==> src/rtl/vga_timing_pkg.sv <==
// Shared VGA timing constants and window helpers, so the timing generator and
// any downstream colour-band stages agree on the same line/frame geometry.
package vga_timing_pkg;
  localparam int unsigned CNT_W = 10;
  localparam int unsigned CNT_LIMIT = 1 << CNT_W;

  localparam int unsigned DEF_CLK_DIV = 2;
  localparam int unsigned DEF_H_SYNC  = 96;
  localparam int unsigned DEF_H_BP    = 48;
  localparam int unsigned DEF_H_VIS   = 640;
  localparam int unsigned DEF_H_FP    = 16;
  localparam int unsigned DEF_V_SYNC  = 2;
  localparam int unsigned DEF_V_BP    = 33;
  localparam int unsigned DEF_V_VIS   = 480;
  localparam int unsigned DEF_V_FP    = 10;

  localparam int unsigned DEF_H_TOTAL = DEF_H_SYNC + DEF_H_BP + DEF_H_VIS + DEF_H_FP;
  localparam int unsigned DEF_V_TOTAL = DEF_V_SYNC + DEF_V_BP + DEF_V_VIS + DEF_V_FP;
  localparam int unsigned DEF_H_ACT_LO = DEF_H_SYNC + DEF_H_BP;
  localparam int unsigned DEF_H_ACT_HI = DEF_H_ACT_LO + DEF_H_VIS - 1;
  localparam int unsigned DEF_V_ACT_LO = DEF_V_SYNC + DEF_V_BP;
  localparam int unsigned DEF_V_ACT_HI = DEF_V_ACT_LO + DEF_V_VIS - 1;

  typedef logic [CNT_W-1:0] cnt_t;
  // One extra bit so bounds equal to CNT_LIMIT compare correctly.
  typedef logic [CNT_W:0]   cnt_ext_t;

  function automatic logic cnt_below(cnt_t c, int unsigned n);
    return cnt_ext_t'(c) < cnt_ext_t'(n);
  endfunction

  function automatic logic in_window(cnt_t c, int unsigned lo, int unsigned len);
    return (cnt_ext_t'(c) >= cnt_ext_t'(lo)) && (cnt_ext_t'(c) < cnt_ext_t'(lo + len));
  endfunction
endpackage

==> src/rtl/pixel_tick_gen.sv <==
// Pixel-rate enable: divides CLK by CLK_DIV, PIX_EN high on the last phase.
module pixel_tick_gen
  import vga_timing_pkg::*;
#(
  parameter int unsigned CLK_DIV = DEF_CLK_DIV
) (
  input  logic CLK,
  input  logic RST,
  output logic PIX_EN
);
  if (CLK_DIV == 1) begin : g_div1
    assign PIX_EN = 1'b1;
  end else begin : g_div
    logic [1:0] div_q, div_d;

    assign PIX_EN = (div_q == 2'(CLK_DIV - 1));

    always_comb begin
      div_d = div_q + 2'd1;
      if (PIX_EN) div_d = 2'd0;
    end

    always_ff @(posedge CLK) begin
      if (RST) div_q <= 2'd0;
      else     div_q <= div_d;
    end
  end
endmodule

==> src/rtl/vga_timing_gen.sv <==
// VGA line/frame counters with registered sync/active flags derived from the
// next counter values, so flags always line up with HCOUNT/VCOUNT.
module vga_timing_gen
  import vga_timing_pkg::*;
#(
  parameter int unsigned CLK_DIV = DEF_CLK_DIV,
  parameter int unsigned H_SYNC  = DEF_H_SYNC,
  parameter int unsigned H_BP    = DEF_H_BP,
  parameter int unsigned H_VIS   = DEF_H_VIS,
  parameter int unsigned H_FP    = DEF_H_FP,
  parameter int unsigned V_SYNC  = DEF_V_SYNC,
  parameter int unsigned V_BP    = DEF_V_BP,
  parameter int unsigned V_VIS   = DEF_V_VIS,
  parameter int unsigned V_FP    = DEF_V_FP
) (
  input  logic             CLK,
  input  logic             RST,
  output logic [CNT_W-1:0] HCOUNT,
  output logic [CNT_W-1:0] VCOUNT,
  output logic             HSYNC,
  output logic             VSYNC,
  output logic             ACTIVE,
  output logic             PIX_EN,
  output logic             FRAME_START
);
  localparam int unsigned H_TOTAL  = H_SYNC + H_BP + H_VIS + H_FP;
  localparam int unsigned V_TOTAL  = V_SYNC + V_BP + V_VIS + V_FP;
  localparam int unsigned H_ACT_LO = H_SYNC + H_BP;
  localparam int unsigned V_ACT_LO = V_SYNC + V_BP;
  localparam cnt_t        H_LAST   = cnt_t'(H_TOTAL - 1);
  localparam cnt_t        V_LAST   = cnt_t'(V_TOTAL - 1);

  if (H_TOTAL > CNT_LIMIT) begin : g_bad_h_total
    $error("vga_timing_gen: H_TOTAL exceeds counter range");
  end
  if (V_TOTAL > CNT_LIMIT) begin : g_bad_v_total
    $error("vga_timing_gen: V_TOTAL exceeds counter range");
  end
  if (CLK_DIV < 1 || CLK_DIV > 4) begin : g_bad_clk_div
    $error("vga_timing_gen: CLK_DIV must be 1..4");
  end

  logic pix_en;
  cnt_t h_q, h_d, v_q, v_d;
  logic hsync_q, hsync_d, vsync_q, vsync_d, active_q, active_d;
  logic frame_start_q, frame_start_d;

  pixel_tick_gen #(.CLK_DIV(CLK_DIV)) u_tick (
    .CLK    (CLK),
    .RST    (RST),
    .PIX_EN (pix_en)
  );

  always_comb begin
    h_d           = h_q;
    v_d           = v_q;
    frame_start_d = 1'b0;
    if (pix_en) begin
      if (h_q == H_LAST) begin
        h_d = '0;
        if (v_q == V_LAST) begin
          v_d           = '0;
          frame_start_d = 1'b1;
        end else begin
          v_d = v_q + cnt_t'(1);
        end
      end else begin
        h_d = h_q + cnt_t'(1);
      end
    end
    hsync_d  = !cnt_below(h_d, H_SYNC);
    vsync_d  = !cnt_below(v_d, V_SYNC);
    active_d = in_window(h_d, H_ACT_LO, H_VIS) && in_window(v_d, V_ACT_LO, V_VIS);
  end

  always_ff @(posedge CLK) begin
    if (RST) begin
      h_q           <= '0;
      v_q           <= '0;
      hsync_q       <= 1'b0;
      vsync_q       <= 1'b0;
      active_q      <= 1'b0;
      frame_start_q <= 1'b0;
    end else begin
      h_q           <= h_d;
      v_q           <= v_d;
      hsync_q       <= hsync_d;
      vsync_q       <= vsync_d;
      active_q      <= active_d;
      frame_start_q <= frame_start_d;
    end
  end

  assign HCOUNT      = h_q;
  assign VCOUNT      = v_q;
  assign HSYNC       = hsync_q;
  assign VSYNC       = vsync_q;
  assign ACTIVE      = active_q;
  assign PIX_EN      = pix_en;
  assign FRAME_START = frame_start_q;
endmodule

==> config.mk <==
export PLATFORM = asap7
export DESIGN_NAME = vga_timing_gen
export DESIGN_NICKNAME = d
export VERILOG_FILES = /design/src/rtl/vga_timing_pkg.sv /design/src/rtl/pixel_tick_gen.sv /design/src/rtl/vga_timing_gen.sv
export SDC_FILE = /design/constraint.sdc
export NUM_CORES = 1
export LEC_CHECK = 0
export BUFFER_PORTS_ARGS = -buffer_cell BUFx2_ASAP7_75t_R
export CAP_MARGIN = 5
export CELL_PAD_IN_SITES_DETAIL_PLACEMENT = 1
export CELL_PAD_IN_SITES_GLOBAL_PLACEMENT = 2
export CORE_MARGIN = 1.2
export CORE_UTILIZATION = 37
export CORNER = WC
export CTS_BUF_LIST = BUFx4_ASAP7_75t_R
export DETAILED_ROUTE_END_ITERATION = 6
export MAX_ROUTING_LAYER = M5
export PLACE_DENSITY_LB_ADDON = 0.1
export SYNTH_ARGS = -nofsm -noshare
export SYNTH_HDL_FRONTEND = slang
export SYNTH_SLANG_ARGS = --single-unit
==> constraint.sdc <==
# times in ps, capacitances in fF
create_clock -name CLK -period 660 [get_ports CLK]
set_input_delay 33 -clock CLK [delete_from_list [all_inputs] [get_ports CLK]]
set_output_delay 33 -clock CLK [all_outputs]
set_load 0.5 [all_outputs]
==> results.sh, run 1 <==
export IMPL_max_freq_mhz=1700
export IMPL_postSynthCellCount=182
export IMPL_use_m2_pct=13.7
export IMPL_cp_end_kind="flop"
export IMPL_worst_pin_slew_ps=173
export IMPL_wl_per_cell_um=1.78
export IMPL_cts_tree="built"
export IMPL_core_area_um2=58.0
export IMPL_grt_pass1_vias=1604
export IMPL_setup_viol=0
export IMPL_die_h_um=10.1
export IMPL_grtUsagem4_pct=1.45
export IMPL_grtUsagem3_pct=11.0
export IMPL_cts_htree_levels=1
export IMPL_hold_class="input port to flop"
export IMPL_critPathArrivalTime_ps=648
export IMPL_drive_gt1_share_pct=38.0
export IMPL_grtUsageTotal_pct=7.56
export IMPL_finalCritPeriodShare_pct=89.3
export IMPL_place_congestion=0.570
export IMPL_fin_util_pct=43.7
export IMPL_synth_common_cells="INVx1 (28), DFFHQNx1 (26), AND3x1 (14), NAND2x1 (12)"
export IMPL_m4WireLength_um=28
export IMPL_drc_errors=0
export IMPL_total_power_w=0.0000581
export IMPL_nets=208
export IMPL_status="completed"
export IMPL_cap_violations=0
export IMPL_ctsHoldBuffers=0
export IMPL_ant_nets=0
export IMPL_start_util_pct=38.3
export IMPL_route_layer_m2_wl_um=202
export IMPL_routed_wl_um=464
export IMPL_synth_top_area_share_pct=34.2
export IMPL_cts_resized=0
export IMPL_startpoint_type="flop"
export IMPL_cts_made_buffers=3
export IMPL_grt_max_degree=16
export IMPL_clk_latency_ps=79
export IMPL_clkSinkCount=26
export IMPL_dp_cells=257
export IMPL_grt_pass1_wl_um=756
export IMPL_routed_via_density=6.15
export IMPL_yosys_area_top_type="DFFHQNx1"
export IMPL_power_density_mw_per_mm2=2300
export IMPL_synthTopCellsByArea="DFFHQNx1 (34%), AND3x1 (5.5%), INVx1 (5.5%)"
export IMPL_final_hold_violation_count=0
export IMPL_cp_required_ps=719
export IMPL_rsz0062_at_grt="no"
export IMPL_drt_iter0_drc=7
export IMPL_via_count=1606
export IMPL_cts_setup_buffers=0
export IMPL_fin_crit_ps=589
export IMPL_io_pins=27
export IMPL_yosysWarnings=1
export IMPL_gr_total_overflow=0
export IMPL_crit_fanout=6
export IMPL_maxSlewViolCount=0
export IMPL_yosys_cell_count_top_type="INVx1"
export IMPL_drt_first_pass_iters=4
export IMPL_fin_setup_tns_ps=0
export IMPL_path_clk_slew_ps=43
export IMPL_cts_buffer_depth=2
export IMPL_fin_skew_ps=4.66
export IMPL_dieWidth_um=10.1
export IMPL_ys_seq_elements=26
export IMPL_synth_cell_types=32
export IMPL_busiest_layer="M2"
export IMPL_stdcell_count=261
export IMPL_num_antenna_cells=0
export IMPL_slew_headroom_pct=46.1
export IMPL_syn_area_per_cell_um2=0.122
export IMPL_hpwl_um=360
export IMPL_portBuffers=26
export IMPL_vdd_drop_max_mv=0.660
export IMPL_synth_area_um2=22.2
export IMPL_dieArea_um2=103
export IMPL_ys_seq_area_share_pct=34.2
export IMPL_mappedNetlistNets=184
export IMPL_critPathKind="flop to flop"
export IMPL_nFillCells=390
export IMPL_fp_row_count=28
export IMPL_cts_root_buf="BUFx4"
export IMPL_m3_length_um=215
export IMPL_ys_flop_type="DFFHQNx1"
export IMPL_p_leak_nw=357
export IMPL_ys_async_sr_fraction_pct=0
export IMPL_syn_to_final_growth_pct=14.1
## cells by family (layout without fill, tap and decap cells)
family	after synthesis	in the layout	share of synthesized area (%)
XOR/XNOR	7	7	5.06
buffers and inverters	38	61	9.92
AO/OA/AOI/OAI	25	25	12.3
flip-flops	26	26	34.2
AND/OR/NAND/NOR	86	86	38.6
## worst paths after layout
check / startpoint / end / slack (ps) / cells after the start
worst max-delay path: HCOUNT[1] / ACTIVE / 71 / 7
worst max register to register: HCOUNT[1] / ACTIVE / 71 / 7
worst min-delay path: RST / VCOUNT[3] / 3 / 2
worst min register to register: HCOUNT[4] / HCOUNT[4] / 114 / 2
## per-stage QoR
step | hold slack [ps] | cell area, um2 | setup WS, ps
floorplan | 51.7 | 22.2 | 75.9
detailed placement | 96.6 | 24.9 | 75.3
global placement | 97.4 | 24.9 | 86.1
global route | 5.90 | 25.3 | 50.5
CTS | 4.01 | 25.3 | 68.0
finish | 3.11 | 25.3 | 70.5
## where the power goes
part	internal, W	switching, W
registers	0.0000368	0.000000529
clock network	0.00000680	0.0000115
logic	0.000000880	0.00000124
## registers in the layout, summed over array words and instances, names as in the netlist
name	cells
VSYNC	1
VCOUNT	10
HCOUNT	10
ACTIVE	1
FRAME_START	1
HSYNC	1
u_tick.g_div.div_q	2
## cell usage in the layout (no fill, tap or decap), drive strengths merged
cell / count
OA21: 7
AND4: 3
OA211: 3
OR3: 8
AND3: 14
AO21: 6
OR5: 6
INV: 30
AND5: 2
OAI21: 4
AOI21: 3
AOI211: 1
OR4: 8
XNOR2: 7
NAND2: 12
NOR3: 4
AND2: 9
AO221: 1
NAND3: 2
OR2: 9
BUF: 31
NOR2: 9
DFFHQN: 26
## worst max-delay path: stages (launching register included)
cell	delay (ps)
DFFHQNx1	113
OR3x2	74
OR5x1	92
OR5x1	108
OR4x1	66
OA21x2	35
OA211x2	58
AOI211x1	22
## metal layers
layer  vias to the layer above  share of wire, %
M1                         658                 -
M6                           0                 0
M4                          23               6.0
M7                           -                 0
M5                           0               3.4
M2                         869                44
M3                          56                46
## layout make-up
| cell class | count | area [um2] | area share, % |
|---|---|---|---|
| multi-input combinational | 118 | 12.4 | 49.0 |
| sequential | 26 | 7.58 | 30.0 |
| timing repair buffer | 28 | 2.04 | 8.06 |
| tap | 56 | 1.63 | 6.45 |
| inverter | 29 | 1.28 | 5.07 |
| clock buffer | 3 | 0.306 | 1.21 |
| clock inverter | 1 | 0.0583 | 0.230 |
Note: power is estimated with default switching activity, not from simulation.
==> run 2: changes to the inputs <==
--- a/config.mk
+++ b/config.mk
@@ -10,7 +10,7 @@
 export CELL_PAD_IN_SITES_DETAIL_PLACEMENT = 1
 export CELL_PAD_IN_SITES_GLOBAL_PLACEMENT = 2
 export CORE_MARGIN = 1.2
-export CORE_UTILIZATION = 37
+export CORE_UTILIZATION = 34
 export CORNER = WC
 export CTS_BUF_LIST = BUFx4_ASAP7_75t_R
 export DETAILED_ROUTE_END_ITERATION = 6
==> constraint.sdc (replaced) <==
# times in ps, capacitances in fF
create_clock -name CLK -period 480 [get_ports CLK]
set_input_delay 24 -clock CLK [delete_from_list [all_inputs] [get_ports CLK]]
set_output_delay 24 -clock CLK [all_outputs]
set_load 0.5 [all_outputs]
==> results.sh, run 2 (synthesized netlist as in run 1, its figures left out) <==
export IMPL_status="finished with violations"
export IMPL_violations="setup timing"
export IMPL_total_power_w=0.0000810
export IMPL_rsz0062_at_grt="yes"
export IMPL_dieWidth_um=10.5
export IMPL_whs_ps=18.9
export IMPL_dpl_cell_area_um2=27.9
export IMPL_cp_cell_sequence="OR3x2 -> OR5x1 -> OR5x1 -> OR4x1 -> OA21x2 -> OA211x2 -> AOI211x1"
export IMPL_drt_first_pass_iters=3
export IMPL_die_h_um=10.5
export IMPL_routed_via_density=5.70
export IMPL_cap_violations=0
export IMPL_wl_per_cell_um=1.63
export IMPL_num_antenna_cells=0
export IMPL_dieArea_um2=110
export IMPL_clkSinkCount=26
export IMPL_drc_errors=0
export IMPL_r2r_cells=7
export IMPL_maxSlewViolCount=0
export IMPL_setup_ws_ps=-25.8
export IMPL_start_util_pct=35.5
export IMPL_grtUsageTotal_pct=7.42
export IMPL_portBuffers=26
export IMPL_gr_total_overflow=0
export IMPL_routed_wl_um=500
export IMPL_min_path_cells=3
export IMPL_crit_fanout=4
export IMPL_cts_buffer_depth=2
export IMPL_clk_latency_ps=79
export IMPL_finalCritPeriodShare_pct=105
export IMPL_cp_end_kind="flop"
export IMPL_path_clk_slew_ps=43
export IMPL_crit_slowest_cell="DFFHQNx1"
export IMPL_drive_gt1_share_pct=48.8
export IMPL_cts_htree_levels=1
export IMPL_cts_root_buf="BUFx4"
export IMPL_cpMostUsedCell="OR5x1"
export IMPL_critPathArrivalTime_ps=565
export IMPL_hold_class="input port to flop"
export IMPL_cp_required_ps=539
export IMPL_fin_crit_ps=506
export IMPL_final_area_um2=28.6
export IMPL_layout_cells_most_common="BUFx2"
export IMPL_cts_tree="built"
export IMPL_power_density_mw_per_mm2=2830
export IMPL_max_stage_delay_ps=90
export IMPL_place_congestion=0.607
export IMPL_core_area_um2=62.6
export IMPL_slew_headroom_pct=43.3
export IMPL_grt_max_degree=16
export IMPL_ant_nets=0
export IMPL_worst_pin_slew_ps=181
export IMPL_fp_row_count=29
export IMPL_hpwl_um=404
export IMPL_max_freq_mhz=1980
export IMPL_nets=251
export IMPL_syn_to_final_growth_pct=29.1
export IMPL_fin_skew_ps=4.76
export IMPL_cts_made_buffers=3
export IMPL_grt_pass1_wl_um=828
export IMPL_p_leak_nw=430
export IMPL_startpoint_type="flop"
export IMPL_final_cell_mix="BUFx2 (65), INVx1 (28), DFFHQNx1 (26), AND3x1 (14), NAND2x1 (12)"
export IMPL_grt_pass1_vias=1804
export IMPL_drt_iter0_drc=27
export IMPL_setup_viol=2
export IMPL_io_pins=27
export IMPL_via_count=1745
export IMPL_final_hold_violation_count=0
export IMPL_nFillCells=466
export IMPL_critPathKind="flop to flop"
export IMPL_vdd_drop_max_mv=0.899
[run 2: cell count changes in the layout (fill, tap and decap cells not counted)]
cell	previous run	this run
BUFx3	0	6
OR2x6	0	1
BUFx2	28	65
OR2x4	2	1
[run 2: layout make-up]
| type | count | area, um2 | area share [%] |
|---|---|---|---|
| inverter | 29 | 1.28 | 4.48 |
| clock inverter | 1 | 0.0583 | 0.204 |
| clock buffer | 3 | 0.306 | 1.07 |
| timing repair buffer | 71 | 5.26 | 18.4 |
| multi-input combinational | 118 | 12.5 | 43.5 |
| tap | 58 | 1.69 | 5.90 |
| sequential | 26 | 7.58 | 26.5 |
[run 2: worst paths after layout]
path	startpoint	end	slack [ps]
max	HCOUNT[0]	ACTIVE	-26
min	RST	VCOUNT[2]	19
max reg2reg	HCOUNT[0]	ACTIVE	-26
min reg2reg	u_tick.g_div.div_q[0]	u_tick.g_div.div_q[1]	122
[run 2: per-layer routing]
metal	GRT usage, %	vias to the layer above	wire length (um)	part of all wire, %
M1	-	744	-	-
M2	12.3	943	215	43
M3	12.5	45	250	50
M4	1.32	13	22	4.4
M5	1.29	0	13	2.6
M6	-	0	0	0
M7	-	-	0	0
[run 2: power by group]
group	switching, W	total [W]	internal, W
logic	0.00000243	0.00000481	0.00000201
registers	0.000000238	0.0000508	0.0000505
clock network	0.0000160	0.0000253	0.00000935
[run 2: timing repair]
| action | in CTS | in global routing |
|---|---|---|
| setup endpoints to repair | 3 | 5 |
| pin swaps | 0 | 2 |
| setup buffers | 0 | 3 |
| hold buffers | 1 | 0 |
| endpoints found under the hold margin | 2 | 0 |
| resized for setup | 1 | 3 |
[run 2: per-stage QoR]
| stage | TNS, ps | std cells | setup slack (ps) | util (%) |
|---|---|---|---|---|
| 2_1_floorplan | -157 | 182 | -79.5 | - |
| 3_3_place_gp | -30.2 | 298 | -15.4 | 44.5 |
| 3_5_place_dp | -47.4 | 298 | -22.0 | 44.5 |
| 4_1_cts | -61.5 | 303 | -27.6 | 45.3 |
| 5_1_grt | -79.5 | 306 | -36.2 | 45.8 |
| 6_report | -47.0 | 306 | -25.8 | 45.8 |
[run 2: worst max-delay path, delay by kind of cell (launching register included)]
| kind | cells | cell delay (ps) |
|---|---|---|
| and+or+nand+nor | 4 | 287 |
| AOI/OAI and AO/OA | 3 | 109 |
| DFF | 1 | 90 |
==> run 3: changes to the inputs <==
--- a/config.mk
+++ b/config.mk
@@ -14,6 +14,7 @@
 export CORNER = WC
 export CTS_BUF_LIST = BUFx4_ASAP7_75t_R
 export DETAILED_ROUTE_END_ITERATION = 6
+export GPL_TIMING_DRIVEN = 0
 export MAX_ROUTING_LAYER = M5
 export PLACE_DENSITY_LB_ADDON = 0.1
 export SYNTH_ARGS = -nofsm -noshare
==> results.sh, run 3 (synthesized netlist as in run 1, its figures left out) <==
export IMPL_fp_row_count=29
export IMPL_drt_first_pass_iters=2
export IMPL_maxSlewViolCount=0
export IMPL_die_h_um=10.5
export IMPL_wl_per_cell_um=1.64
export IMPL_fin_crit_ps=519
export IMPL_cp_num_buf_inv=1
export IMPL_cts_buffer_depth=2
export IMPL_p_seq_share_pct=63.8
export IMPL_rsz0062_at_grt="yes"
export IMPL_power_share_combinational_pct=5.2
export IMPL_ant_nets=0
export IMPL_crit_fanout=4
export IMPL_cts_made_buffers=3
export IMPL_cap_violations=0
export IMPL_max_stage_delay_ps=90
export IMPL_routed_wl_um=470
export IMPL_max_freq_mhz=1930
export IMPL_clk_latency_ps=79
export IMPL_via_count=1677
export IMPL_grt_pass1_wl_um=780
export IMPL_slew_headroom_pct=65.9
export IMPL_dieWidth_um=10.5
export IMPL_start_util_pct=35.5
export IMPL_drt_iter0_drc=29
export IMPL_whs_ps=10.7
export IMPL_grtUsageTotal_pct=7.00
export IMPL_pwr_share_clk_pct=31.0
export IMPL_clkSinkCount=26
export IMPL_worst_pin_slew_ps=109
export IMPL_syn_to_final_growth_pct=24.6
export IMPL_setup_ws_ps=-39.2
export IMPL_routed_via_density=5.84
export IMPL_layout_cells_most_common="BUFx2"
export IMPL_switching_share_pct=22.6
export IMPL_final_cell_mix="BUFx2 (45), DFFHQNx1 (26), INVx1 (26), AND3x1 (14), NAND2x1 (12)"
export IMPL_cp_end_kind="flop"
export IMPL_grt_pass1_vias=1721
export IMPL_intPower_w=0.0000616
export IMPL_cts_tree="built"
export IMPL_critPathArrivalTime_ps=577
export IMPL_hold_class="input port to flop"
export IMPL_finalCritPeriodShare_pct=108
export IMPL_violations="setup timing"
export IMPL_critPathKind="flop to flop"
export IMPL_power_switching_w=0.0000181
export IMPL_critPathTopFamily="simple AND/OR/NAND/NOR gates"
export IMPL_drc_errors=0
export IMPL_hpwl_um=355
export IMPL_path_clk_slew_ps=43
export IMPL_status="finished with violations"
export IMPL_drive_gt1_share_pct=45.9
export IMPL_fin_setup_tns_ps=-95.0
export IMPL_post_place_ws_ps=-100
export IMPL_cp_cell_sequence="OR3x2 -> OR5x1 -> BUFx3 -> OR4x2 -> OA211x2 -> AND2x2 -> AO221x1 -> AOI211x1"
export IMPL_power_density_mw_per_mm2=2890
export IMPL_crit_slowest_cell="DFFHQNx1"
export IMPL_startpoint_type="flop"
export IMPL_fin_skew_ps=4.95
export IMPL_gr_total_overflow=0
export IMPL_core_area_um2=62.6
export IMPL_place_congestion=0.542
export IMPL_portBuffers=26
export IMPL_cts_root_buf="BUFx4"
export IMPL_cp_required_ps=538
export IMPL_io_pins=27
export IMPL_setup_viol=3
export IMPL_grt_max_degree=15
export IMPL_final_hold_violation_count=0
export IMPL_p_leak_nw=411
export IMPL_cts_htree_levels=1
export IMPL_nets=232
export IMPL_vdd_drop_max_mv=0.782
export IMPL_num_antenna_cells=0
export IMPL_dieArea_um2=110
[run 3: cell types whose count changed in the layout (fill, tap and decap cells not counted), sizes merged]
cell / before / now
BUF: 74 / 55
[run 3: final timing paths]
path / slack, ps / depth (start not counted) / from / endpoint
setup reg to reg: -39 / 8 / HCOUNT[0] / ACTIVE
hold reg to reg: 114 / 2 / HCOUNT[4] / HCOUNT[4]
hold / removal: 11 / 4 / RST / ACTIVE
setup / recovery: -39 / 8 / HCOUNT[0] / ACTIVE
[run 3: per-layer routing]
metal,GRT usage [%],vias to the layer above,wire length (um)
M7,-,-,0
M1,-,705,-
M6,-,0,0
M4,1.02,13,17
M5,1.59,0,13
M3,11.4,48,234
M2,11.9,911,204
[run 3: through the flow]
stage	util, %	total power, W	area [um2]	instances
after floorplan	-	0.0000559	22.2	182
after global placement	41.2	0.0000570	25.8	266
after detailed placement	41.2	0.0000570	25.8	266
after CTS	43.9	0.0000812	27.5	285
after global routing	44.2	0.0000826	27.6	287
final	44.2	0.0000800	27.6	287
[run 3: repair_timing]
item,CTS,global route
resized for setup,5,2
pin swaps,2,10
setup buffers,14,4
endpoints found under the hold margin,1,0
hold buffers,1,0
endpoints found under the setup margin,5,4
[run 3: worst register-to-register path, delay by kind of cell (launching register included)]
kind            cells  stage delay (ps)
simple gates        4              239
compound gates      3              132
flops               1               90
buf+inv             1               38
[run 3: power by group through the flow]
stage                     sequential [W]  clock (W)  combinational [W]
final                          0.0000511  0.0000248         0.00000417
after CTS                      0.0000511  0.0000259         0.00000421
after global routing           0.0000511  0.0000271         0.00000442
after floorplan                0.0000534          0         0.00000246
after global placement         0.0000535          0         0.00000351
after detailed placement       0.0000535          0         0.00000352
[run 3: area by class of cell]
class	count	area, um2
fillers	446	34.9
clock inverters	1	0.0583
inverters	29	1.31
repair buffers	45	3.32
multi-input cells	118	12.6
well taps	58	1.69
plain buffers	7	0.773
clock buffers	3	0.306
flip-flops and latches	26	7.58
